File: config.mk
export PLATFORM = ihp-sg13g2
export DESIGN_NAME = path_rle_encoder
export DESIGN_NICKNAME = d
export VERILOG_FILES = /design/src/rtl/path_rle_encoder.sv
export SDC_FILE = /design/constraint.sdc
export NUM_CORES = 1
export LEC_CHECK = 0
export BUFFER_PORTS_ARGS = -buffer_cell sg13g2_buf_2
export CAP_MARGIN = 0
export CORE_MARGIN = 20
export CORE_UTILIZATION = 55
export CTS_CLUSTER_SIZE = 8
export DETAILED_ROUTE_END_ITERATION = 10
export PLACE_DENSITY = 0.75
export SLEW_MARGIN = 20
export SYNTH_ARGS = -nofsm -noshare
export SYNTH_HDL_FRONTEND = slang
export SYNTH_SLANG_ARGS = --single-unit
export TNS_END_PERCENT = 50
File: constraint.sdc
create_clock -name clk -period 3.4 [get_ports clk]
set_input_delay 0.34 -clock clk [delete_from_list [all_inputs] [get_ports clk]]
set_output_delay 0.34 -clock clk [all_outputs]
set_load 0.01 [all_outputs]
File: src/rtl/path_rle_encoder.sv
// Run-length encoder for the maze solver's direction stream.
// Emits (dir, len, last) tokens through a first-word fall-through FIFO.
module path_rle_encoder #(
  parameter int DIR_WIDTH  = 2,
  parameter int LEN_WIDTH  = 5,
  parameter int FIFO_DEPTH = 8
) (
  input  logic                 clk,
  input  logic                 rst_n,
  input  logic                 in_valid,
  input  logic [DIR_WIDTH-1:0] in_dir,
  input  logic                 out_ready,
  output logic                 out_valid,
  output logic [DIR_WIDTH-1:0] out_dir,
  output logic [LEN_WIDTH-1:0] out_len,
  output logic                 out_last,
  output logic                 overflow,
  output logic                 busy
);

  localparam int AW = $clog2(FIFO_DEPTH);
  localparam int TW = 1 + DIR_WIDTH + LEN_WIDTH;
  localparam logic [LEN_WIDTH-1:0] MAX_LEN = {LEN_WIDTH{1'b1}};
  localparam logic [AW:0] FULL_CNT = (AW+1)'(FIFO_DEPTH);

  typedef enum logic {
    IDLE,
    RUN
  } state_t;

  state_t state;
  state_t state_nx;

  logic [DIR_WIDTH-1:0] cur_dir;
  logic [LEN_WIDTH-1:0] cur_len;

  logic          push;
  logic          load;
  logic          extend;
  logic [TW-1:0] push_tok;

  logic [TW-1:0] mem [FIFO_DEPTH];
  logic [AW-1:0] wr_ptr;
  logic [AW-1:0] rd_ptr;
  logic [AW:0]   count;
  logic          empty;
  logic          full;
  logic          pop;
  logic          wr_en;
  logic [TW-1:0] head;

  always_ff @(posedge clk or negedge rst_n) begin
    if (!rst_n) begin
      state <= IDLE;
    end else begin
      state <= state_nx;
    end
  end

  always_comb begin
    state_nx = state;
    unique case (state)
      IDLE: if (in_valid) state_nx = RUN;
      RUN:  if (!in_valid) state_nx = IDLE;
      default: state_nx = IDLE;
    endcase
  end

  always_comb begin
    push     = 1'b0;
    load     = 1'b0;
    extend   = 1'b0;
    push_tok = '0;
    unique case (state)
      IDLE: load = in_valid;
      RUN: begin
        if (!in_valid) begin
          push     = 1'b1;
          push_tok = {1'b1, cur_dir, cur_len};
        end else if (in_dir == cur_dir && cur_len != MAX_LEN) begin
          extend = 1'b1;
        end else begin
          // direction change or saturated run: close and restart
          push     = 1'b1;
          push_tok = {1'b0, cur_dir, cur_len};
          load     = 1'b1;
        end
      end
      default: ;
    endcase
  end

  always_ff @(posedge clk or negedge rst_n) begin
    if (!rst_n) begin
      cur_dir <= '0;
      cur_len <= '0;
    end else if (load) begin
      cur_dir <= in_dir;
      cur_len <= LEN_WIDTH'(1);
    end else if (extend) begin
      cur_len <= cur_len + LEN_WIDTH'(1);
    end
  end

  assign empty = (count == '0);
  assign full  = (count == FULL_CNT);
  assign pop   = !empty && out_ready;
  // a pop frees the head slot, so a full FIFO still takes the push
  assign wr_en = push && (!full || pop);

  always_ff @(posedge clk) begin
    if (wr_en) begin
      mem[wr_ptr] <= push_tok;
    end
  end

  always_ff @(posedge clk or negedge rst_n) begin
    if (!rst_n) begin
      wr_ptr <= '0;
      rd_ptr <= '0;
      count  <= '0;
    end else begin
      if (wr_en) wr_ptr <= wr_ptr + AW'(1);
      if (pop)   rd_ptr <= rd_ptr + AW'(1);
      unique case ({wr_en, pop})
        2'b10:   count <= count + (AW+1)'(1);
        2'b01:   count <= count - (AW+1)'(1);
        default: count <= count;
      endcase
    end
  end

  always_ff @(posedge clk or negedge rst_n) begin
    if (!rst_n) begin
      overflow <= 1'b0;
    end else if (push && full && !pop) begin
      overflow <= 1'b1;
    end
  end

  assign head      = mem[rd_ptr];
  assign out_valid = !empty;
  assign out_last  = empty ? 1'b0 : head[TW-1];
  assign out_dir   = empty ? '0 : head[TW-2 -: DIR_WIDTH];
  assign out_len   = empty ? '0 : head[LEN_WIDTH-1:0];
  assign busy      = (state == RUN) || !empty;

endmodule

==> results of run 1 <==
==> cells by family after synthesis <==
group,count (synthesis)
compound gates,28
other cells,1
buf+inv,33
mux,84
simple gates,66
xor+xnor,11
flops,83
==> cell type report <==
type                            count  area share [%]
Sequential cell                    83            49.5
Multi-Input combinational cell    189            35.4
Tie cell                           64            5.66
Clock buffer                       17            4.78
Timing Repair Buffer               30            3.01
Clock inverter                     13           0.862
Inverter                           11           0.730
==> cell usage in the layout, fill, tap and decap left out, drive strengths merged, types with 6 or more instances in the layout <==
cell type / Yosys / final
dfrbpq: 83 / 83
mux2: 68 / 68
tiehi: 1 / 64
buf: 22 / 47
inv: 11 / 24
mux4: 16 / 16
nand2: 15 / 15
a21oi: 15 / 15
nand2b: 13 / 13
and2: 8 / 8
o21ai: 6 / 6
nor2: 6 / 6
nand3: 6 / 6
nand4: 6 / 6
xnor2: 6 / 6
==> report_power, final <==
| part | internal, W | total, W | switching, W |
|---|---|---|---|
| combinational | 0.000497 | 0.000814 | 0.000317 |
| sequential | 0.00169 | 0.00181 | 0.000124 |
| clock | 0.000367 | 0.000629 | 0.000262 |
==> metal layers <==
metal / vias to the layer above / GRT usage (%) / routed length [µm]
Metal1: 1310 / - / -
Metal2: 1097 / 16.1 / 5790
Metal3: 34 / 10.9 / 5080
Metal4: 2 / 0 / 168
Metal5: - / 0 / 1
==> state kept, by name, summed over array words and instances, names as in the netlist <==
name	count
mem	64
wr_ptr	3
overflow	1
cur_dir	2
state	1
cur_len	5
count	4
rd_ptr	3
==> through the flow <==
step	total power, W	util, %
finish	0.00325	65.3
global route	0.00338	65.3
CTS	0.00327	65.3
detailed placement	0.00264	61.6
global placement	0.00262	61.6
floorplan	0.00246	-
==> worst paths after layout <==
| kind | end | from |
|---|---|---|
| setup / recovery | out_last | rd_ptr[0] |
| hold / removal | state | in_valid |
| setup reg to reg | mem[2][1] | cur_len[2] |
| hold reg to reg | overflow | overflow |
| max in group asynchronous | cur_len[3] | rst_n |
| min in group asynchronous | count[2] | rst_n |
==> critical path, cell delays in order, from the launching register on <==
cell and delay, ps:
dfrbpq_1 230, buf_1 250, buf_1 370, mux4_1 330
nand2_1 50, a21oi_1 80, buf_2 100
==> results.tsv, run 1 <==
stage	metric	value	unit
critical_path	criticalPathCategory	register to output port	
sta	fin_tns_setup	0	ps
place	portBuffers	16	
sta	tightestPinTransition	836	ps
grt	antenna_found_initial	0	
cts	root_buffer	buf_4	
cts	path_clk_slew	40	ps
drt	vias	2443	
drt	wl_per_cell	27.1	µm
logic_synthesis	ys_ff_latch	83	
floorplan	rows	29	
final_layout	final_layout_size_suffix_gt1_share	9.58	%
floorplan	die_w	155	µm
logic_synthesis	synth-xor-area-share	2.19	%
drt	routed_wl	11000	µm
floorplan	core_area	0.0126	mm²
cts	cts_resized	0	
logic_synthesis	synth_top_area_share	55.7	%
logic_synthesis	synthSimpleGateAreaFrac	8.40	%
logic_synthesis	seq_area_frac_synth	55.7	%
sta	fin_crit	2090	ps
critical_path	ff2ff_setup_slack	1540	ps
cts	clk_latency	340	ps
job	drv_cap	0	
drt	via_per_inst	6.00	
drt	drtIter0Drc	60	
final_layout	instances_no_fill	407	
cts	cts.sinks	83	
logic_synthesis	netlist_instances	306	
critical_path	start_kind	register	
logic_synthesis	synthesis.area	0.00730	mm²
floorplan	n_tap_cell	0	
worst_hold_path	min_path_type	primary input to register	
critical_path	end_kind	output port	
logic_synthesis	synth.area.top_cells	dfrbpq_1 (56%), mux2_1 (17%), mux4_1 (8.3%), a21oi_1 (1.6%), nand2b_1 (1.6%)	
power	ir_drop	0.00392	V
sta	finalSetupViolCount	0	
final_layout	seq_area	0.00407	mm²
place	dp.cells	377	
cts	hold_buffers	0	
drt	ant_nets	0	
cts	cts_tree	done	
sta	finClkSkew	6.82	ps
cts	cts_inserted_buffers	17	
floorplan	pin_count	17	
logic_synthesis	synth.most_common_cell	dfrbpq_1	
sta	rsz0062_at_grt	no	
final_layout	fill_cells	569	
grt	grt_pass1_wl	17200	µm
logic_synthesis	synthFlopType	dfrbpq_1	
sta	worst_slack	1310	ps
place	place_area	0.00774	mm²
sta	max_freq	0.478	GHz
final_layout	multi_input_area	0.00291	mm²
final_layout	final_cell_area	0.00821	mm²
outcome	violations	fanout limit	
logic_synthesis	synth_comb_area_leader	multiplexers	
grt	grt_pass1_vias	2590	
logic_synthesis	avgSynthCellArea	23.9	µm²
floorplan	start_util	58.1	%
sta	drv_slew	0	
floorplan	die_y	155	µm
critical_path	crit_arrival	1750	ps
sta	drv_fanout	1	
place	gp_congestion	0.498	
place	dp_slack	1540	ps
cts	htree_levels	4	
sta	fin_crit_sh	61.5	%
worst_hold_path	holdPathStages	1	
power	power.density	396	mW/mm²
floorplan	die-area	0.0241	mm²
logic_synthesis	synth-compound-area-share	3.95	%
final_layout	syn_to_final_growth	12.3	%
logic_synthesis	yosysUniqueCellTypes	33	
critical_path	worstRegToRegCells	5	
final_layout	final_nets	402	
sta	hold_viol_final	0	
logic_synthesis	synthTopCellsByCount	dfrbpq_1 (83), mux2_1 (67), mux4_1 (16)	
logic_synthesis	post-synth-top-area-cell	dfrbpq_1	
cts	cts_buffer_depth	2	
grt	grt_max_degree	17	
grt	grt_util_all_layers	6.60	%
drt	drtPass1Iterations	4	
sta	slew-limit-headroom	66.7	%
logic_synthesis	synth.mux.area_fraction	25.3	%
drt	drc_errors	0	
place	post-dp-hpwl	8090	µm
cts	postCtsSetupBuffers	0	
power	leakagePower	324	nW
critical_path	cp.required	3060	ps
grt	grt-ovfl-total	0	
logic_synthesis	yosys_warnings	1	
sta	holdWs	140	ps
critical_path	crit_fanout	7	
outcome	outcome	finished, violations left	
final_layout	n_antenna_cell	0	
Note: power is estimated with default switching activity, not from simulation.
==> run 2, diff against run 1 <==
clock period = 2.2 ns   (was 3.4 ns; I/O delays follow)
==> results.tsv, run 2 (synthesis gave the netlist of run 1 again) <==
stage	metric	value	unit
outcome	outcome	finished, violations left	
outcome	violations	fanout limit	
cts	cts_inserted_buffers	17	
drt	metal2Wirelength	6040	µm
power	p_clk_share	19.2	%
place	post-dp-hpwl	8110	µm
floorplan	pin_count	17	
drt	wl_per_cell	27.4	µm
final_layout	multi_input_area	0.00291	mm²
power	leakagePower	321	nW
cts	root_buffer	buf_4	
power	netSwitchingFraction	21.6	%
final_layout	final_nets	401	
cts	cts_resized	0	
sta	fin_tns_setup	0	ps
floorplan	start_util	58.1	%
critical_path	ff2ff_setup_slack	330	ps
grt	grt_pass1_vias	2661	
cts	path_clk_slew	30	ps
floorplan	n_tap_cell	0	
power	power.density	613	mW/mm²
sta	max_freq	0.534	GHz
grt	grt_pass1_wl	17600	µm
final_layout	fill_cells	586	
cts	cts.sinks	83	
floorplan	die_y	155	µm
sta	fin_crit_sh	85.1	%
floorplan	die-area	0.0241	mm²
drt	wl_metal3	4930	µm
critical_path	criticalPathCategory	register to register	
final_layout	n_antenna_cell	0	
power	internal_power	0.00394	W
critical_path	crit_fanout	8	
grt	grt_max_degree	17	
sta	finalSetupViolCount	0	
floorplan	rows	29	
power	p_comb_share	24.7	%
cts	hold_buffers	0	
drt	drtPass1Iterations	4	
cts	postCtsSetupBuffers	0	
cts	cts_tree	done	
grt	grt-ovfl-total	0	
final_layout	largest_reg_flops	64	
final_layout	syn_to_final_growth	12.3	%
power	switchingPower	0.00109	W
drt	routed_wl	11100	µm
drt	via_per_inst	6.02	
final_layout	reg.largest.list	mem x64, cur_len x5, count x4	
critical_path	cp.required	2410	ps
drt	top_layer_used	Metal4	
sta	finClkSkew	2.27	ps
sta	slew-limit-headroom	68.0	%
final_layout	final_layout_size_suffix_gt1_share	9.85	%
cts	htree_levels	4	
critical_path	start_kind	register	
drt	drc_errors	0	
sta	tightestPinTransition	802	ps
worst_hold_path	min_path_type	primary input to register	
drt	ant_nets	0	
cts	cts_buffer_depth	2	
floorplan	core_area	0.0126	mm²
critical_path	crit_arrival	2090	ps
sta	fin_crit	1870	ps
sta	drv_fanout	1	
sta	drv_slew	0	
final_layout	seq_area	0.00407	mm²
job	drv_cap	0	
drt	drtIter0Drc	141	
cts	clk_latency	330	ps
drt	dr_wl_metal4	166	µm
sta	rsz0062_at_grt	no	
place	portBuffers	16	
power	p_total	0.00503	W
final_layout	top_register	mem	
power	ir_drop	0.00479	V
final_layout	layout_common_cells	dfrbpq_1 (83), mux2_1 (67), tiehi (64)	
drt	vias	2445	
grt	antenna_found_initial	0	
critical_path	end_kind	register	
place	gp_congestion	0.494	
sta	hold_viol_final	0	
floorplan	die_w	155	µm
grt	grt_util_all_layers	6.64	%
final_layout	layout_commonest_cell	dfrbpq_1	
power	power_frac_seq	56.0	%
run 2: cell count changes in the layout (fill, tap and decap cells not counted):
cell   change
buf_2      +1
buf_1      -2
run 2: path summary, 6_finish.rpt:
kind,depth (start not counted),endpoint,startpoint
setup / recovery,7,mem[0][2],state
hold / removal,1,state,in_valid
setup reg to reg,7,mem[0][2],state
hold reg to reg,1,overflow,overflow
max in group asynchronous,2,rd_ptr[2],rst_n
min in group asynchronous,1,count[2],rst_n
run 2: per-layer routing:
| layer | global-route usage (%) | vias up |
|---|---|---|
| Metal1 | - | 1301 |
| Metal2 | 17.1 | 1107 |
| Metal5 | 0 | - |
| Metal3 | 10.3 | 37 |
| Metal4 | 0 | 0 |
run 2: power groups by stage:
stage / Clock (W) / Sequential (W) / Combinational [W]
3_3_place_gp: 0 / 0.00283 / 0.00123
4_1_cts: 0.000979 / 0.00282 / 0.00125
5_1_grt: 0.00104 / 0.00285 / 0.00134
3_5_place_dp: 0 / 0.00284 / 0.00125
6_report: 0.000966 / 0.00282 / 0.00124
2_1_floorplan: 0 / 0.00274 / 0.00106
run 2: layout make-up:
type	count	area share, %
flip-flops and latches	83	49.6
multi-input cells	189	35.4
tie cells	64	5.66
clock buffers	17	4.78
repair buffers	29	2.94
clock inverters	13	0.863
inverters	11	0.730
run 2: per-stage QoR:
| stage | setup slack, ps | instance area, µm² | hold WS (ps) | cells | util (%) |
|---|---|---|---|---|---|
| final | 328 | 8200 | 26.2 | 406 | 65.2 |
| after CTS | 330 | 8200 | 24.3 | 406 | 65.2 |
| after floorplan | 1000 | 7760 | 252 | 369 | - |
| after global placement | 346 | 7740 | 274 | 376 | 61.5 |
| after detailed placement | 316 | 7740 | 287 | 376 | 61.5 |
| after global routing | 191 | 8200 | 7.04 | 406 | 65.2 |
run 2: worst max-delay path: stages, from the launching register on:
cell	delay, ps
dfrbpq_1	230
buf_1	150
and2_1	120
a21oi_2	110
nand2_2	80
buf_1	150
nand4_1	640
mux2_1	270
==> run 3, diff against run 2 <==
CORE_MARGIN = not set   (was 20)
CTS_BUF_LIST = sg13g2_buf_4 sg13g2_buf_8   (was not set)
==> results.tsv, run 3 (synthesis gave the netlist of run 1 again) <==
stage	metric	value	unit
power	switchingPower	0.00108	W
drt	via_per_inst	6.01	
power	power_frac_seq	56.1	%
power	p_clk_share	19.3	%
floorplan	n_tap_cell	0	
sta	fin_tns_setup	0	ps
power	ir_drop	0.00518	V
critical_path	crit_arrival	2070	ps
final_layout	final_nets	401	
floorplan	pin_count	17	
final_layout	syn_to_final_growth	12.3	%
final_layout	n_antenna_cell	0	
drt	routed_wl	10900	µm
sta	fin_crit	1850	ps
cts	root_buffer	buf_4	
sta	slew-limit-headroom	64.0	%
drt	top_layer_used	Metal4	
final_layout	largest_reg_flops	64	
place	post-dp-hpwl	7810	µm
cts	cts_buffer_depth	2	
sta	tightestPinTransition	903	ps
cts	cts_inserted_buffers	17	
final_layout	top_register	mem	
grt	grt_max_degree	17	
drt	drtPass1Iterations	4	
cts	clk_latency	340	ps
place	portBuffers	16	
final_layout	layout_commonest_cell	dfrbpq_1	
critical_path	start_kind	register	
final_layout	multi_input_area	0.00291	mm²
grt	grt-ovfl-total	0	
grt	grt_pass1_vias	2655	
power	netSwitchingFraction	21.5	%
drt	dr_wl_metal4	140	µm
floorplan	start_util	56.2	%
sta	hold_viol_final	0	
power	p_comb_share	24.6	%
final_layout	layout_common_cells	dfrbpq_1 (83), mux2_1 (67), tiehi (64)	
worst_hold_path	min_path_type	primary input to asynchronous set/reset pin	
cts	cts.sinks	83	
sta	worst_slack	346	ps
sta	drv_slew	0	
floorplan	die_w	150	µm
outcome	violations	fanout limit	
power	internal_power	0.00394	W
cts	postCtsSetupBuffers	0	
final_layout	seq_area	0.00407	mm²
final_layout	final_layout_size_suffix_gt1_share	9.85	%
sta	rsz0062_at_grt	no	
final_layout	fill_cells	605	
cts	path_clk_slew	40	ps
cts	htree_levels	4	
final_layout	reg.largest.list	mem x64, cur_len x5, count x4	
grt	antenna_found_initial	0	
drt	wl_per_cell	26.9	µm
place	dp_slack	339	ps
floorplan	core_area	0.0130	mm²
power	power.density	612	mW/mm²
floorplan	rows	30	
cts	cts_resized	0	
floorplan	die_y	150	µm
place	gp_congestion	0.477	
grt	grt_pass1_wl	17600	µm
drt	drtIter0Drc	80	
sta	drv_fanout	1	
job	drv_cap	0	
sta	max_freq	0.539	GHz
critical_path	criticalPathCategory	register to register	
drt	vias	2440	
sta	finClkSkew	3.18	ps
drt	wl_metal3	5010	µm
critical_path	cp.required	2420	ps
cts	hold_buffers	0	
critical_path	end_kind	register	
drt	metal2Wirelength	5760	µm
outcome	outcome	finished, violations left	
floorplan	die-area	0.0226	mm²
sta	finalSetupViolCount	0	
power	leakagePower	349	nW
drt	ant_nets	0	
grt	grt_util_all_layers	7.15	%
cts	cts_tree	done	
critical_path	ff2ff_setup_slack	350	ps
drt	drc_errors	0	
sta	fin_crit_sh	84.3	%
critical_path	crit_fanout	8	
[run 3: changes by cell type in the layout (fill, tap and decap cells not counted)]
cell / delta
buf_2: -1
buf_4: +1
[run 3: routing by layer]
layer / track usage [%] / vias to the layer above
Metal5: 0 / -
Metal3: 11.4 / 36
Metal4: 0.0205 / 0
Metal2: 17.8 / 1102
Metal1: - / 1302
[run 3: stage by stage]
| stage | instance area, µm² | hold slack, ps | cells | util [%] | total power [W] |
|---|---|---|---|---|---|
| 4_1_cts | 8210 | 86.9 | 406 | 63.1 | 0.00505 |
| 5_1_grt | 8210 | 69.9 | 406 | 63.1 | 0.00526 |
| 6_report | 8210 | 93.2 | 406 | 63.1 | 0.00502 |
| 3_5_place_dp | 7740 | 281 | 376 | 59.5 | 0.00408 |
| 3_3_place_gp | 7740 | 275 | 376 | 59.5 | 0.00406 |
| 2_1_floorplan | 7760 | 252 | 369 | - | 0.00380 |
[run 3: power groups by stage]
stage	clock [W]	combinational, W	sequential [W]
5_1_grt	0.00106	0.00135	0.00285
6_report	0.000969	0.00124	0.00282
4_1_cts	0.000985	0.00125	0.00282
3_3_place_gp	0	0.00123	0.00283
3_5_place_dp	0	0.00124	0.00284
2_1_floorplan	0	0.00106	0.00274
[run 3: worst paths after layout]
path,from,endpoint,cells after the start
worst max-delay path,cur_len[2],mem[3][4],5
worst min-delay path,rst_n,count[2],1
worst max register to register,cur_len[2],mem[3][4],5
worst min register to register,overflow,overflow,1
max in group asynchronous,rst_n,cur_len[3],2
min in group clk,in_dir[0],cur_dir[0],2
[run 3: cell type report]
class                      instances  area share [%]
sequential                        83            49.5
multi-input combinational        189            35.4
tie                               64            5.66
clock buffer                      17            4.78
timing repair buffer              29            3.01
clock inverter                    13           0.862
inverter                          11           0.730
[run 3: worst max-delay path, stage by stage, from the launching register on]
cell	delay [ps]
dfrbpq_1	230
and4_1	230
a221oi_1	130
a21oi_2	140
nand4_1	730
mux2_1	270
